**src/rtl/adpll_mon_pkg.sv**
```systemverilog
// adpll_mon_pkg -- shared definitions for the ADPLL lock monitor.
//   FSM state encoding, FREQ_ERR width, ratio decode (M==0 means 8) and
//   the 5-bit signed saturation helper.
// Optional feature macro used elsewhere in this slice: ADPLL_MON_PHASE_EN.
package adpll_mon_pkg;

    localparam int FERR_W = 5;

    localparam logic [1:0] ST_ACQUIRE = 2'd0;
    localparam logic [1:0] ST_TRACK   = 2'd1;
    localparam logic [1:0] ST_LOCKED  = 2'd2;
    localparam logic [1:0] ST_LOST    = 2'd3;

    // M is a 3-bit ratio; the all-zero code stands for 8.
    function automatic logic [3:0] ratio_dec(input logic [2:0] m);
        return (m == 3'd0) ? 4'd8 : {1'b0, m};
    endfunction

    // Clamp a signed difference into the 5-bit two's complement range.
    function automatic logic [FERR_W-1:0] sat5(input int v);
        if (v > 15)  return 5'h0F;
        if (v < -16) return 5'h10;
        return v[FERR_W-1:0];
    endfunction

endpackage

```
**src/rtl/adpll_lock_monitor_if.sv**
```systemverilog
// adpll_lock_monitor_if -- signal bundle between the ADPLL side and the monitor.
//   master : drives REF_IN, FB_IN, M, LOCK, POLARITY; observes monitor outputs.
//   slave  : the monitor; outputs MON_LOCK, FREQ_ERR, MEAS_VLD, MISMATCH, REF_LOST.
//   With ADPLL_MON_PHASE_EN defined, PHASE_CNT[7:0] and POL_ERR are added.
interface adpll_lock_monitor_if;
    import adpll_mon_pkg::*;

    logic              REF_IN;
    logic              FB_IN;
    logic [2:0]        M;
    logic              LOCK;
    logic              POLARITY;
    logic              MON_LOCK;
    logic [FERR_W-1:0] FREQ_ERR;
    logic              MEAS_VLD;
    logic              MISMATCH;
    logic              REF_LOST;
`ifdef ADPLL_MON_PHASE_EN
    logic [7:0]        PHASE_CNT;
    logic              POL_ERR;
`endif

    modport master (
        output REF_IN, FB_IN, M, LOCK, POLARITY,
        input  MON_LOCK, FREQ_ERR, MEAS_VLD, MISMATCH, REF_LOST
`ifdef ADPLL_MON_PHASE_EN
        , input PHASE_CNT, POL_ERR
`endif
    );

    modport slave (
        input  REF_IN, FB_IN, M, LOCK, POLARITY,
        output MON_LOCK, FREQ_ERR, MEAS_VLD, MISMATCH, REF_LOST
`ifdef ADPLL_MON_PHASE_EN
        , output PHASE_CNT, POL_ERR
`endif
    );

endinterface

```
**src/rtl/adpll_edge_sync.sv**
```systemverilog
// adpll_edge_sync -- STAGES-deep synchroniser plus registered rising-edge pulse.
//   clk_i/rst_i : sample clock, async active-high reset
//   d_i         : asynchronous input
//   rise_o      : one-cycle pulse, STAGES+1 cycles after the pin rises
module adpll_edge_sync #(
    parameter int STAGES = 2
) (
    input  logic clk_i,
    input  logic rst_i,
    input  logic d_i,
    output logic rise_o
);
    logic [STAGES-1:0] sync_q;
    logic              prev_q;
    logic              rise_q;

    always_ff @(posedge clk_i or posedge rst_i) begin
        if (rst_i) begin
            sync_q <= '0;
            prev_q <= 1'b0;
            rise_q <= 1'b0;
        end else begin
            sync_q <= {sync_q[STAGES-2:0], d_i};
            prev_q <= sync_q[STAGES-1];
            rise_q <= sync_q[STAGES-1] & ~prev_q;
        end
    end

    assign rise_o = rise_q;
endmodule

```
**src/rtl/adpll_lock_monitor.sv**
```systemverilog
// adpll_lock_monitor -- independent frequency/lock checker beside the ADPLL.
//   SMP_CLK : fast sample clock (>= 4x OUT_CLK)
//   RESET   : asynchronous, active-high
//   mon     : slave side of adpll_lock_monitor_if (REF/FB pins, M, LOCK,
//             POLARITY in; MON_LOCK, FREQ_ERR, MEAS_VLD, MISMATCH, REF_LOST out)
// Counts FB rises per REF period, reports (count - ratio), runs a lock FSM
// and flags sustained disagreement with the ADPLL's own LOCK.
// Optional: ADPLL_MON_PHASE_EN adds PHASE_CNT / POL_ERR phase checking.
module adpll_lock_monitor
    import adpll_mon_pkg::*;
#(
    parameter int SYNC_STAGES = 2,
    parameter int LOCK_CNT    = 4,
    parameter int UNLOCK_CNT  = 2,
    parameter int TOL         = 0,
    parameter int TIMEOUT     = 1023
) (
    input  logic            SMP_CLK,
    input  logic            RESET,
    adpll_lock_monitor_if.slave mon
);
    logic ref_rise, fb_rise;

    adpll_edge_sync #(.STAGES(SYNC_STAGES)) u_ref_sync (
        .clk_i(SMP_CLK), .rst_i(RESET), .d_i(mon.REF_IN), .rise_o(ref_rise));
    adpll_edge_sync #(.STAGES(SYNC_STAGES)) u_fb_sync (
        .clk_i(SMP_CLK), .rst_i(RESET), .d_i(mon.FB_IN), .rise_o(fb_rise));

    logic [1:0]        state_q, state_d;
    logic [7:0]        good_q, good_d, bad_q, bad_d;
    logic [3:0]        cnt_q, ratio_q;
    logic [2:0]        m_q;
    logic              open_q, vld_q, mchg_q;
    logic [FERR_W-1:0] ferr_q;
    logic [9:0]        tmo_q;
    logic [1:0]        mm_q;
    logic              mism_q;
    logic              timeout, mon_lock, good;
    int                ferr_s;

    assign timeout  = (tmo_q == 10'(TIMEOUT));
    assign mon_lock = (state_q == ST_LOCKED);

    always_comb begin
        ferr_s = int'($signed(ferr_q));
        good   = (ferr_s <= TOL) && (ferr_s >= -TOL);
    end

    // Period measurement. open_q marks that a REF rise has started a period
    // we are allowed to report; it is dropped by reset and by REF loss.
    always_ff @(posedge SMP_CLK or posedge RESET) begin
        if (RESET) begin
            cnt_q   <= '0;
            ratio_q <= '0;
            m_q     <= '0;
            open_q  <= 1'b0;
            vld_q   <= 1'b0;
            mchg_q  <= 1'b0;
            ferr_q  <= '0;
            tmo_q   <= '0;
        end else if (ref_rise) begin
            // A coincident FB rise belongs to the period that opens here.
            cnt_q   <= fb_rise ? 4'd1 : 4'd0;
            ratio_q <= ratio_dec(mon.M);
            m_q     <= mon.M;
            open_q  <= 1'b1;
            vld_q   <= open_q;
            mchg_q  <= open_q && (mon.M != m_q);
            if (open_q)
                ferr_q <= sat5(int'(cnt_q) - int'(ratio_q));
            tmo_q   <= '0;
        end else begin
            vld_q <= 1'b0;
            if (fb_rise && cnt_q != 4'hF)
                cnt_q <= cnt_q + 4'd1;
            if (tmo_q != 10'h3FF)
                tmo_q <= tmo_q + 10'd1;
            if (timeout)
                open_q <= 1'b0;
        end
    end

    // Lock FSM, advanced by the registered measurement strobe.
    always_comb begin
        state_d = state_q;
        good_d  = good_q;
        bad_d   = bad_q;
        if (ref_rise) begin
            if (state_q == ST_LOST)
                state_d = ST_ACQUIRE;
        end else if (timeout) begin
            state_d = ST_LOST;
            good_d  = '0;
            bad_d   = '0;
        end
        if (vld_q) begin
            if (mchg_q) begin
                state_d = ST_ACQUIRE;
                good_d  = '0;
                bad_d   = '0;
            end else begin
                case (state_q)
                    ST_ACQUIRE, ST_TRACK: begin
                        if (good) begin
                            good_d  = good_q + 8'd1;
                            state_d = (good_d >= 8'(LOCK_CNT)) ? ST_LOCKED : ST_TRACK;
                        end else begin
                            state_d = ST_ACQUIRE;
                            good_d  = '0;
                        end
                    end
                    ST_LOCKED: begin
                        if (good) begin
                            bad_d = '0;
                        end else begin
                            bad_d = bad_q + 8'd1;
                            if (bad_d >= 8'(UNLOCK_CNT)) begin
                                state_d = ST_ACQUIRE;
                                good_d  = '0;
                                bad_d   = '0;
                            end
                        end
                    end
                    default: ;
                endcase
            end
        end
    end

    always_ff @(posedge SMP_CLK or posedge RESET) begin
        if (RESET) begin
            state_q <= ST_ACQUIRE;
            good_q  <= '0;
            bad_q   <= '0;
            mm_q    <= '0;
            mism_q  <= 1'b0;
        end else begin
            state_q <= state_d;
            good_q  <= good_d;
            bad_q   <= bad_d;
            // Compare the verdict held during the period against the ADPLL's LOCK.
            if (vld_q) begin
                if (mon_lock != mon.LOCK) begin
                    if (mm_q != 2'd3)
                        mm_q <= mm_q + 2'd1;
                    mism_q <= (mm_q >= 2'd1);
                end else begin
                    mm_q   <= '0;
                    mism_q <= 1'b0;
                end
            end
        end
    end

    assign mon.MON_LOCK = mon_lock;
    assign mon.FREQ_ERR = ferr_q;
    assign mon.MEAS_VLD = vld_q;
    assign mon.MISMATCH = mism_q;
    assign mon.REF_LOST = (state_q == ST_LOST);

`ifdef ADPLL_MON_PHASE_EN
    logic [7:0] ph_run_q, ph_cap_q, phase_q;
    logic       ph_done_q, pol_q;
    logic [9:0] per_run_q, per_cap_q;

    // ph_run_q counts cycles from the REF rise until the first FB rise;
    // per_run_q measures the full period so POL_ERR can use half of it.
    always_ff @(posedge SMP_CLK or posedge RESET) begin
        if (RESET) begin
            ph_run_q  <= '0;
            ph_cap_q  <= '0;
            phase_q   <= '0;
            ph_done_q <= 1'b0;
            pol_q     <= 1'b0;
            per_run_q <= '0;
            per_cap_q <= '0;
        end else begin
            if (ref_rise) begin
                ph_cap_q  <= ph_run_q;
                per_cap_q <= per_run_q;
                ph_run_q  <= fb_rise ? 8'd0 : 8'd1;
                ph_done_q <= fb_rise;
                per_run_q <= 10'd1;
            end else begin
                if (!ph_done_q) begin
                    if (fb_rise)
                        ph_done_q <= 1'b1;
                    else if (ph_run_q != 8'hFF)
                        ph_run_q <= ph_run_q + 8'd1;
                end
                if (per_run_q != 10'h3FF)
                    per_run_q <= per_run_q + 10'd1;
            end
            if (vld_q) begin
                phase_q <= ph_cap_q;
                pol_q   <= mon_lock &&
                           (mon.POLARITY != ({2'b00, ph_cap_q} <= (per_cap_q >> 1)));
            end
        end
    end

    assign mon.PHASE_CNT = phase_q;
    assign mon.POL_ERR   = pol_q;
`else
    logic unused_pol;
    assign unused_pol = mon.POLARITY;
`endif

endmodule

```
**src/flat_wrapper.sv**
```systemverilog
// flat-port wrapper written by rule: the top's interface ports become plain ports
module adpll_lock_monitor_flat import adpll_mon_pkg::*;
#(
    parameter int SYNC_STAGES = 2,
    parameter int LOCK_CNT    = 4,
    parameter int UNLOCK_CNT  = 2,
    parameter int TOL         = 0,
    parameter int TIMEOUT     = 1023
)
  (SMP_CLK, RESET, mon_REF_IN, mon_FB_IN, mon_M, mon_LOCK, mon_POLARITY, mon_MON_LOCK, mon_FREQ_ERR, mon_MEAS_VLD, mon_MISMATCH, mon_REF_LOST);
  adpll_lock_monitor_if mon_i ();
  input  logic SMP_CLK;
  input  logic RESET;
  input wire logic [$bits(mon_i.REF_IN)-1:0] mon_REF_IN;
  input wire logic [$bits(mon_i.FB_IN)-1:0] mon_FB_IN;
  input wire logic [$bits(mon_i.M)-1:0] mon_M;
  input wire logic [$bits(mon_i.LOCK)-1:0] mon_LOCK;
  input wire logic [$bits(mon_i.POLARITY)-1:0] mon_POLARITY;
  output wire logic [$bits(mon_i.MON_LOCK)-1:0] mon_MON_LOCK;
  output wire logic [$bits(mon_i.FREQ_ERR)-1:0] mon_FREQ_ERR;
  output wire logic [$bits(mon_i.MEAS_VLD)-1:0] mon_MEAS_VLD;
  output wire logic [$bits(mon_i.MISMATCH)-1:0] mon_MISMATCH;
  output wire logic [$bits(mon_i.REF_LOST)-1:0] mon_REF_LOST;
  assign mon_i.REF_IN = mon_REF_IN;
  assign mon_i.FB_IN = mon_FB_IN;
  assign mon_i.M = mon_M;
  assign mon_i.LOCK = mon_LOCK;
  assign mon_i.POLARITY = mon_POLARITY;
  assign mon_MON_LOCK = mon_i.MON_LOCK;
  assign mon_FREQ_ERR = mon_i.FREQ_ERR;
  assign mon_MEAS_VLD = mon_i.MEAS_VLD;
  assign mon_MISMATCH = mon_i.MISMATCH;
  assign mon_REF_LOST = mon_i.REF_LOST;
  adpll_lock_monitor #(.SYNC_STAGES(SYNC_STAGES), .LOCK_CNT(LOCK_CNT), .UNLOCK_CNT(UNLOCK_CNT), .TOL(TOL), .TIMEOUT(TIMEOUT)) u_core (.SMP_CLK(SMP_CLK), .RESET(RESET), .mon(mon_i));
endmodule
```
**config.mk**
```make
export PLATFORM = asap7
export DESIGN_NAME = adpll_lock_monitor_flat
export DESIGN_NICKNAME = d
export VERILOG_FILES = /design/src/rtl/adpll_mon_pkg.sv /design/src/rtl/adpll_lock_monitor_if.sv /design/src/rtl/adpll_edge_sync.sv /design/src/rtl/adpll_lock_monitor.sv /design/src/flat_wrapper.sv
export SDC_FILE = /design/constraint.sdc
export NUM_CORES = 1
export LEC_CHECK = 0
export ABC_AREA = 1
export BUFFER_PORTS_ARGS = -buffer_cell BUFx2_ASAP7_75t_R
export CAP_MARGIN = 10
export CORE_MARGIN = 1
export CORE_UTILIZATION = 60
export CORNER = TC
export CTS_CLUSTER_DIAMETER = 40
export CTS_CLUSTER_SIZE = 8
export DETAILED_ROUTE_END_ITERATION = 8
export HOLD_SLACK_MARGIN = 15.0
export PLACE_DENSITY_LB_ADDON = 0.3
export SYNTH_ARGS = -nofsm -noshare
export SYNTH_HDL_FRONTEND = slang
export SYNTH_SLANG_ARGS = --single-unit
```
**constraint.sdc**
```tcl
# times in ps, capacitances in fF
create_clock -name SMP_CLK -period 715 [get_ports SMP_CLK]
set_input_delay 143 -clock SMP_CLK [delete_from_list [all_inputs] [get_ports SMP_CLK]]
set_output_delay 143 -clock SMP_CLK [all_outputs]
set_load 3 [all_outputs]
```
==> results of run 1 <==
power by group through the flow:
stage | Combinational [W] | Clock, W | Sequential [W]
floorplan | 0.0000370 | 0 | 0.0000841
global placement | 0.0000427 | 0 | 0.0000853
detailed placement | 0.0000433 | 0 | 0.0000856
CTS | 0.0000433 | 0.0000364 | 0.0000833
global route | 0.0000455 | 0.0000386 | 0.0000839
finish | 0.0000433 | 0.0000359 | 0.0000832
per-layer routing:
layer  vias to the layer above  track usage  wire (um)
M7                           -            0          0
M6                           0            0          0
M5                           0       0.0176         13
M4                          17       0.0191         49
M3                         114        0.175        375
M2                        1556        0.171        241
M1                        1039            -          -
final timing paths:
check,from,endpoint,slack (ps),cells after the start
max,u_core.state_q[1],mon_MON_LOCK,321,4
min,u_core.u_ref_sync.sync_q[0],u_core.u_ref_sync.sync_q[1],45,1
max reg2reg,u_core.mon.MEAS_VLD,u_core.good_q[5],389,6
min reg2reg,u_core.u_ref_sync.sync_q[0],u_core.u_ref_sync.sync_q[1],45,1
max in group asynchronous,RESET,u_core.good_q[5],531,2
min in group asynchronous,RESET,u_core.u_ref_sync.sync_q[0],134,2
sequential cells by signal, summed over array words and instances, names as in the netlist, 3 cells and up:
register / cells
u_core.cnt_q: 4
u_core.bad_q: 8
u_core.mon.FREQ_ERR: 5
u_core.m_q: 3
u_core.good_q: 8
u_core.tmo_q: 10
layout make-up:
class	count	area share
Inverter	42	0.0370
Tie cell	55	0.0473
Multi-Input combinational cell	199	0.435
Sequential cell	55	0.410
Timing Repair Buffer	17	0.0247
Tap cell	62	0.0356
Clock inverter	1	0.00143
Clock buffer	6	0.00861
worst max-delay path: stages, from the launching register on:
cell,delay [ps]
DFFASRHQNx1,84
INVx1,33
NAND2x1,37
INVx1,14
BUFx2,25
cells in the final DEF, fill, tap and decap left out, types with 2 or more instances in the layout:
cell and n:
XOR2x2 12, NOR3x1 4, OR3x1 4, NOR2x1 41, OAI22x1 2, OA21x2 9
AOI21x1 16, AND3x1 6, AO22x1 2, BUFx2 22, DFFASRHQNx1 55, NAND3x2 3
NOR2x2 6, INVx2 3, AND2x2 6, NAND3x1 5, OAI21x1 13, AO21x1 21
TIEHIx1 55, INVx1 39, XNOR2x2 5, FAx1 3, NAND2x1 35
stage by stage:
| stage | power [W] | hold slack [ps] | cells |
|---|---|---|---|
| after floorplan | 0.000121 | 46.6 | 356 |
| after global placement | 0.000128 | 47.5 | 430 |
| after detailed placement | 0.000129 | 47.6 | 430 |
| after CTS | 0.000163 | 45.6 | 437 |
| after global routing | 0.000168 | 48.5 | 437 |
| final | 0.000162 | 44.8 | 437 |
cells by family (layout without fill, tap and decap cells):
group,after synthesis,count (layout)
DFF,55,55
xor gates and xnor gates,17,17
adders and majority gates,3,3
other,1,55
buffers and inverters,47,66
and+or+nand+nor,113,113
AOI/OAI and AO/OA,66,66
==> results by group, run 1 <==
Detailed routing
  • Detailed-route via count: about 2,700
  • Number of detailed-routing iterations run before antenna repair: 3
  • Mean routed wirelength per cell: about 1.6 um
  • ANT nets after route: 0
  • Post-route DRC violation count: 0
  • Vias per Instance: around 6.2
  • Number of design-rule violations left by the first detailed-router iteration: between 60 and 70
  • Drt total wl: between 600 and 700 um

Power and ir drop
  • Net Sw Frac: 0.373
  • Cell internal pwr: approximately 0.0001 W
  • Logic pwr share: 0.267
  • Switching component of the power: 0.0000605 W
  • Leakage power total: 32.1 nW
  • Largest voltage drop on the vdd net: around 1200 uV
  • Total power per unit cell area: 3200 nW/um^2
  • Register share of total power: 0.512
  • Clock share of power: 0.221

Worst setup path
  • Critical path peak fanout: 5
  • Arrival time worst endpoint: 251 ps
  • Category of the worst setup path launch point: register
  • Category of the critical setup timing path: reg2out
  • Endpoint required time on the critical path: ~570 ps
  • Type of destination of the critical path: primary output

Flow run
  • Total of max-cap violations: 0

Clock tree
  • # Post-CTS Setup Buffers: 0
  • Count of clock tree sinks: 55
  • Clock buffer depth: 2
  • Hold Buf Count CTS: 0
  • Clock transition at the registers of the reported paths: 45 ps
  • H-Tree Level Count: 2
  • Root Buffer Master: BUFx2
  • CTS Buf Count: 5
  • Number of resized instances in the post-cts repair step: 0
  • CTS tree: built
  • Worst skew pair latency: around 58 ps

Synthesis
  • Library cells used by synthesis: 29
  • Primary flip-flop cell chosen by synthesis mapping: DFFASRHQNx1
  • Cell Area, Synth: 45.2 sq um
  • Post-synthesis compound-gate area fraction: 0.159
  • Dominant cell type by area after synthesis: DFFASRHQNx1
  • Xor-xnor portion of the synthesized cell area: 0.0603
  • Sequential share of the synthesized area: 0.461
  • Largest family of logic cells by synthesized area: simple AND/OR/NAND/NOR gates
  • Share of the synthesized area in the top cell type: 0.461
  • Share of flip-flops with an asynchronous set or reset: 1.00
  • Synth Area per Inst: approximately 0.15 sq um
  • Adder and majority cell fraction of the synthesized area: 0.0135
  • Most used standard cells in the synthesized netlist: 55 x DFFASRHQNx1, 41 x NOR2x1, 40 x INVx1
  • Ranking of synthesized cells by area: DFFASRHQNx1 46%, NOR2x1 7.9%, NAND2x1 6.8%, XOR2x2 4.3%, AOI21x1 4.1%
  • Flip-flop and latch count after synthesis: 55
  • Top-count cell post-synth: DFFASRHQNx1
  • Synthesized-area fraction occupied by and/or/nand/nor cells: 0.256
  • Synthesis Warnings: 1
  • Synthesized instance count: around 300

Cells and area
  • Area of the multi-input gates: ~22 sq um
  • Layout Cell Area excl Fill: 50.8 sq um
  • Area added between synthesis and finish: 12.3%
  • Number of inserted filler cells in the final layout: a little under 400
  • Antenna Diode Count: 0
  • Final net count: slightly below 400
  • Fraction of final layout cells with drive strength greater than 1: 0.187
  • Combined flip-flop and latch cell area: between 20 and 25 sq um
  • Final core occ: 0.703

STA
  • RSZ-0062 raised after global routing: false
  • Slew Viols, Final: 0
  • Period utilization: 0.551
  • Clock tree skew after final layout: around 6.4 ps
  • Setup slack of the critical path after layout: 321 ps
  • Fin crit period: 394 ps
  • Max Clk Rate: 2.54 GHz
  • Worst slew margin relative to its limit: 0.260
  • Count of final setup violators: 0
  • Final-report hold violation count: 0
  • Worst-Margin Slew: 237 ps
  • Aggregate negative setup slack: 0 ps

GRT
  • GRT Util Overall: 0.0791
  • Final global-route overflow total: 0
  • Maximum number of pins on one net before global-route repair: between 50 and 60
  • Wire length of the first global-routing pass: ~1200 um
  • Vias in the first global route: about 2,600

Floorplan
  • Starting density of the core: 0.626
  • Die ar.: approximately 110 sq um
  • Die width: ~11 um
  • DIE HEIGHT: between 10 and 15 um
  • Number of placement rows: 31
  • Placeable core region: 72.3 sq um
  • Top-Level Pins: 18

Worst hold path
  • Hold Path Class: reg2reg

Placed design
  • Place WS: between 300 and 400 ps
  • Area post-placement: roughly 50 sq um
  • Hpwl dp: approximately 520 um
  • Number of port buffers: 16
  • Placer congestion estimate: about 0.53

Status
  • Status: complete, no violations
(Power assumes the default switching activity.)
==> run 2, diff against run 1 <==
==> constraint.sdc (replaced) <==
# times in ps, capacitances in fF
create_clock -name SMP_CLK -period 370 [get_ports SMP_CLK]
set_input_delay 74 -clock SMP_CLK [delete_from_list [all_inputs] [get_ports SMP_CLK]]
set_output_delay 74 -clock SMP_CLK [all_outputs]
set_load 3 [all_outputs]
==> run 2 against run 1 <==
Clock skew fell by 0.83 ps. Combinational power rose by 97%. Cell count rose by 1.1%. Critical path depth did not move. Sequential cell count did not move. Final area rose by 1.0%. Wire length fell by 2.5%. Largest cell class unchanged.
==> results by group, run 2 (synthesis gave the netlist of run 1 again) <==
Status
  • Status: complete, no violations

STA
  • Worst slew margin relative to its limit: 0.265 (+0.00499)
  • RSZ-0062 raised after global routing: false
  • Aggregate negative setup slack: 0 ps (unchanged)
  • Clock tree skew after final layout: 5.58 ps (-0.825 ps)
  • Worst-Margin Slew: 235 ps (-1.60 ps)
  • Max Clk Rate: 3.07 GHz
  • Fin crit period: about 330 ps
  • Slew Viols, Final: 0 (unchanged)
  • Setup slack of the critical path after layout: 43.8 ps (-277 ps)
  • Final-report hold violation count: 0 (unchanged)
  • Count of final setup violators: 0 (unchanged)
  • Period utilization: 0.882

Placed design
  • Place WS: 60.8 ps (-332 ps)
  • Area post-placement: 50.5 sq um (+0.35%)
  • Hpwl dp: 512 um (-1.9%)
  • Number of port buffers: 16 (unchanged)
  • Placer congestion estimate: 0.524 (-1.8%)

Floorplan
  • Placeable core region: 72.3 sq um (unchanged)
  • Die ar.: 114 sq um (unchanged)
  • DIE HEIGHT: 10.7 um (unchanged)
  • Top-Level Pins: 18 (unchanged)
  • Starting density of the core: 0.626 (unchanged)
  • Number of placement rows: 31 (unchanged)
  • Die width: 10.7 um (unchanged)

Clock tree
  • Clock buffer depth: 2 (unchanged)
  • Clock transition at the registers of the reported paths: 45 ps (about the same)
  • Count of clock tree sinks: 55 (unchanged)
  • CTS Buf Count: 5 (unchanged)
  • Worst skew pair latency: 57 ps (about the same)
  • # Post-CTS Setup Buffers: 0 (unchanged)
  • Root Buffer Master: BUFx2
  • H-Tree Level Count: 2 (unchanged)
  • CTS tree: built

Power and ir drop
  • Leakage power total: 32.8 nW (+2.2%)
  • Total power per unit cell area: 6350 nW/um^2 (+99%)
  • Largest voltage drop on the vdd net: 2540 uV (+110%)

GRT
  • GRT Util Overall: 0.0788 (-0.000324)
  • Vias in the first global route: 2,638 (+0.27%)
  • Final global-route overflow total: 0 (unchanged)
  • Maximum number of pins on one net before global-route repair: 56 (unchanged)
  • Wire length of the first global-routing pass: 1160 um (-0.94%)

Cells and area
  • Registers with the most flip-flops: u_core.tmo_q (10), u_core.bad_q (8), u_core.good_q (8)
  • Area of the multi-input gates: 22.1 sq um (unchanged)
  • Layout Cell Area excl Fill: 51.4 sq um (+1.0%)
  • Area added between synthesis and finish: 13.5%
  • Fraction of final layout cells with drive strength greater than 1: 0.197 (+0.0107)
  • Number of inserted filler cells in the final layout: 394 (+1.8%)
  • Final net count: 391 (+1.0%)
  • Most frequent cells in the layout: 55 x DFFASRHQNx1, 55 x TIEHIx1, 41 x NOR2x1, 39 x INVx1, 35 x NAND2x1
  • Register with the highest flop count: u_core.tmo_q
  • Number of flip-flops under the largest register name: 10 (unchanged)
  • Combined flip-flop and latch cell area: 20.8 sq um (unchanged)
  • Final core occ: 0.710 (+0.00726)
  • Antenna Diode Count: 0 (unchanged)

Worst hold path
  • Hold Path Class: in2reg
  • Startpoint of the worst hold path: mon_M[0]

Detailed routing
  • Detailed-route via count: 2,738 (+0.44%)
  • Post-route DRC violation count: 0 (unchanged)
  • Drt total wl: 662 um (-2.5%)
  • Vias per Instance: 6.19 (-0.70%)
  • Number of design-rule violations left by the first detailed-router iteration: 45 (-34%)
  • Number of detailed-routing iterations run before antenna repair: 2 (-1)
  • ANT nets after route: 0 (unchanged)
  • Mean routed wirelength per cell: 1.50 um (-3.6%)

Worst setup path
  • Critical path buffer and inverter count: 3 (unchanged)
  • CP max stage cell: DFFASRHQNx1
  • Worst path most repeated cell: INVx1
  • Critical path peak fanout: 5 (unchanged)
  • Arrival time worst endpoint: 252 ps (about the same)
  • Gate family responsible for the most delay along the worst path: flip-flops
  • Endpoint required time on the critical path: 296 ps (-276 ps)
  • Ordered cell list for the critical path: INVx1 -> NAND2x1 -> INVx1 -> BUFx2
  • Category of the critical setup timing path: reg2out
  • Category of the worst setup path launch point: register
  • Type of destination of the critical path: primary output
  • Launching element of the worst setup path: u_core.state_q[1]
  • Worst flop-to-flop path startpoint: u_core.cnt_q[0]
  • Slowest Stage Delay on Critical Path: 84 ps (about the same)

Flow run
  • Total of max-cap violations: 0 (unchanged)
## run 2: power by group
| part | leakage, nW | switching, W | internal [W] |
|---|---|---|---|
| clock | 0.784 | 0.0000507 | 0.0000304 |
| combinational | 23.4 | 0.0000466 | 0.0000388 |
| sequential | 8.61 | 0.0000185 | 0.000141 |
| total | 32.8 | 0.000116 | 0.000210 |
## run 2: area by class of cell
class                   count  area share
clock buffers               8      0.0139
inverters                  42      0.0366
multi-input cells         199       0.431
flip-flops and latches     55       0.406
well taps                  62      0.0352
tie cells                  55      0.0468
repair buffers             21      0.0307
## run 2: repair_timing
item                                   CTS  global route
gates resized for setup                  0             0
hold buffers                             2             0
endpoints found under the hold margin    2             0
## run 2: final timing paths
kind | cells past startpoint | slack (ps) | endpoint
worst max-delay path | 4 | 44 | mon_MON_LOCK
worst min-delay path | 2 | 21 | u_core.ratio_q[3]
max in group asynchronous | 2 | 257 | u_core.mchg_q
min in group asynchronous | 2 | 69 | u_core.tmo_q[3]
worst min register to register | 1 | 46 | u_core.u_fb_sync.sync_q[1]
worst max register to register | 8 | 58 | u_core.mon.FREQ_ERR[3]
## run 2: through the flow
stage | hold WS, ps | std cells | power, W
2_1_floorplan | 46.6 | 356 | 0.000234
3_3_place_gp | 47.7 | 432 | 0.000248
3_5_place_dp | 48.4 | 432 | 0.000249
4_1_cts | 19.3 | 442 | 0.000328
5_1_grt | 16.6 | 442 | 0.000339
6_report | 21.3 | 442 | 0.000326
## run 2: routing by layer
metal  track usage  wire, um  vias to the layer above
M1               -         -                     1048
M4          0.0191        52                       16
M7               0         0                        -
M3           0.174       359                      122
M2           0.171       235                     1552
M6               0         0                        0
M5          0.0180        14                        0
==> run 3, diff against run 2 <==
--- a/config.mk
+++ b/config.mk
@@ -8,11 +8,10 @@
 export ABC_AREA = 1
 export BUFFER_PORTS_ARGS = -buffer_cell BUFx2_ASAP7_75t_R
 export CAP_MARGIN = 10
-export CORE_MARGIN = 1
+export CORE_MARGIN = 2
 export CORE_UTILIZATION = 60
 export CORNER = TC
 export CTS_CLUSTER_DIAMETER = 40
-export CTS_CLUSTER_SIZE = 8
 export DETAILED_ROUTE_END_ITERATION = 8
 export HOLD_SLACK_MARGIN = 15.0
 export PLACE_DENSITY_LB_ADDON = 0.3
==> run 3 against run 2 <==
Die area is 41% higher. Core utilization is 0.59 points higher. Cell count is 0.23% higher. Total power is 0.93% higher. Critical path depth stayed put. Non-clock buffer count is 1 higher. Register-to-register slack worse by 5 ps. Combinational power hardly changed. Worst hold slack better by 0.51 ps. Sequential power hardly changed. Maximum frequency is 1.1% lower. Critical endpoint unchanged. Largest cell class unchanged.
==> results by group, run 3 (synthesis gave the netlist of run 1 again) <==
Status
  • Status: complete, no violations

Detailed routing
  • Number of design-rule violations left by the first detailed-router iteration: 79 (+76%)
  • Drt total wl: 672 um (+1.5%)
  • Vias per Instance: 6.09 (-1.7%)
  • Detailed-route via count: 2,697 (-1.5%)
  • Number of detailed-routing iterations run before antenna repair: 2 (unchanged)
  • Mean routed wirelength per cell: 1.52 um (+1.3%)
  • Post-route DRC violation count: 0 (unchanged)
  • ANT nets after route: 0 (unchanged)

STA
  • Worst-Margin Slew: 243 ps (+7.50 ps)
  • Aggregate negative setup slack: 0 ps (unchanged)
  • RSZ-0062 raised after global routing: false
  • Fin crit period: 330 ps (+3.55 ps)
  • Clock tree skew after final layout: 6.47 ps (+0.887 ps)
  • Worst slew margin relative to its limit: 0.242 (-0.0234)
  • Max Clk Rate: 3.03 GHz (-1.1%)
  • Count of final setup violators: 0 (unchanged)
  • Period utilization: 0.891 (+0.00959)
  • Final-report hold violation count: 0 (unchanged)
  • Setup slack of the critical path after layout: 40.2 ps (-3.55 ps)
  • Slew Viols, Final: 0 (unchanged)

Worst hold path
  • Hold endpoint: u_core.u_ref_sync.sync_q[0]
  • Hold Path Class: in2reg
  • Hold-critical path depth: 2 (unchanged)
  • Startpoint of the worst hold path: mon_REF_IN

Worst setup path
  • Type of destination of the critical path: primary output
  • Critical path peak fanout: 5 (unchanged)
  • Slowest Stage Delay on Critical Path: 85 ps (about the same)
  • Endpoint of the worst register-to-register path: u_core.mon.FREQ_ERR[3]
  • Arrival time worst endpoint: 256 ps (+4 ps)
  • Critical path buffer and inverter count: 3 (unchanged)
  • Category of the worst setup path launch point: register
  • Launching element of the worst setup path: u_core.state_q[1]
  • Worst flop-to-flop path startpoint: u_core.cnt_q[0]
  • Gate family responsible for the most delay along the worst path: flip-flops
  • Ordered cell list for the critical path: INVx1 -> NAND2x1 -> INVx1 -> BUFx2
  • Endpoint required time on the critical path: 296 ps (about the same)
  • Category of the critical setup timing path: reg2out
  • R2r worst-path depth: 8 (unchanged)
  • Cell count along the critical path: 4 (unchanged)
  • Reg-to-reg slack, setup: 53 ps (-5 ps)
  • CP max stage cell: DFFASRHQNx1
  • Worst path most repeated cell: INVx1

Clock tree
  • H-Tree Level Count: 2 (unchanged)
  • Root Buffer Master: BUFx2
  • CTS tree: built
  • Count of clock tree sinks: 55 (unchanged)
  • Number of resized instances in the post-cts repair step: 0 (unchanged)
  • CTS Buf Count: 5 (unchanged)
  • Worst skew pair latency: 59 ps (+2 ps)
  • Clock transition at the registers of the reported paths: 49 ps (+4 ps)
  • Clock buffer depth: 2 (unchanged)

Cells and area
  • Final net count: 392 (+0.26%)
  • Number of inserted filler cells in the final layout: 386 (-2.0%)
  • Registers with the most flip-flops: u_core.tmo_q (10), u_core.bad_q (8), u_core.good_q (8)
  • Most frequent cells in the layout: 55 x DFFASRHQNx1, 55 x TIEHIx1, 41 x NOR2x1, 39 x INVx1, 35 x NAND2x1
  • Area added between synthesis and finish: 13.7%
  • Number of flip-flops under the largest register name: 10 (unchanged)
  • Fraction of final layout cells with drive strength greater than 1: 0.199 (+0.00211)
  • Register with the highest flop count: u_core.tmo_q
  • Layout Cell Area excl Fill: 51.5 sq um (+0.20%)
  • Antenna Diode Count: 0 (unchanged)

Floorplan
  • Die ar.: 161 sq um (+41%)
  • DIE HEIGHT: 12.7 um (+19%)
  • Placeable core region: 71.9 sq um (-0.63%)
  • Die width: 12.7 um (+19%)
  • Starting density of the core: 0.630 (+0.00393)
  • Top-Level Pins: 18 (unchanged)
  • Number of placement rows: 31 (unchanged)

Placed design
  • Number of port buffers: 16 (unchanged)
  • Place WS: 59.6 ps (-1.20 ps)
  • Hpwl dp: 527 um (+3.0%)
  • Area post-placement: 50.5 sq um (unchanged)
  • Placer congestion estimate: 0.549 (+4.7%)

GRT
  • Final global-route overflow total: 0 (unchanged)
  • GRT Util Overall: 0.0525 (-0.0262)
  • Maximum number of pins on one net before global-route repair: 56 (unchanged)
  • Vias in the first global route: 2,491 (-5.6%)
  • Wire length of the first global-routing pass: 1150 um (-0.86%)

Power and ir drop
  • Leakage power total: 32.9 nW (+0.42%)
  • Total power per unit cell area: 6400 nW/um^2 (+0.73%)
  • Largest voltage drop on the vdd net: 1970 uV (-22%)
  • Final Power: 0.000329 W (+0.93%)

Flow run
  • Total of max-cap violations: 0 (unchanged)
## run 3: cell type report
cell class | count | area, sq um | area share
clock buffer | 6 | 0.569 | 0.0111
clock inverter | 2 | 0.175 | 0.00340
inverter | 42 | 1.88 | 0.0366
multi-input combinational | 199 | 22.1 | 0.430
sequential | 55 | 20.8 | 0.405
tap | 62 | 1.81 | 0.0351
tie | 55 | 2.41 | 0.0468
timing repair buffer | 22 | 1.65 | 0.0320
## run 3: worst max-delay path by stage
stage / slack (ps) / to
2_1_floorplan: 74 / u_core.mon.FREQ_ERR[3]
3_3_place_gp: 63 / u_core.mon.FREQ_ERR[3]
3_5_place_dp: 60 / u_core.mon.FREQ_ERR[3]
4_1_cts: 39 / mon_MON_LOCK
5_1_grt: 28 / mon_MON_LOCK
6_report: 40 / mon_MON_LOCK
## run 3: worst reg2reg max path, stage by stage, from the launching register on
cell	delay [ps]
DFFASRHQNx1	87
INVx1	24
NOR2x1	18
FAx1	25
INVx1	19
FAx1	30
FAx1	56
NAND2x1	20
OA21x2	24
## run 3: what timing repair did
action | 4_1_cts | 5_1_grt
endpoints found under the hold margin | 2 | 1
setup endpoints to repair | 0 | 0
hold buffers | 2 | 1
setup buffers | 0 | 0
## run 3: routing by layer
| layer | routed length (um) | vias up | GRT usage |
|---|---|---|---|
| M4 | 56 | 15 | 0.0122 |
| M6 | 0 | 0 | 0 |
| M3 | 357 | 125 | 0.112 |
| M7 | 0 | - | 0 |
| M1 | - | 1049 | - |
| M5 | 15 | 0 | 0.0128 |
| M2 | 243 | 1508 | 0.117 |
## run 3: where the power goes
group	switching, W	total, W	internal (W)
sequential	0.0000186	0.000159	0.000141
combinational	0.0000468	0.0000857	0.0000389
clock	0.0000559	0.0000839	0.0000280
## run 3: per-stage QoR
stage	hold WS, ps	instances	util
floorplan	46.6	356	-
global placement	47.9	432	0.703
detailed placement	49.4	432	0.703
CTS	17.7	442	0.715
global route	17.3	443	0.716
finish	21.8	443	0.716
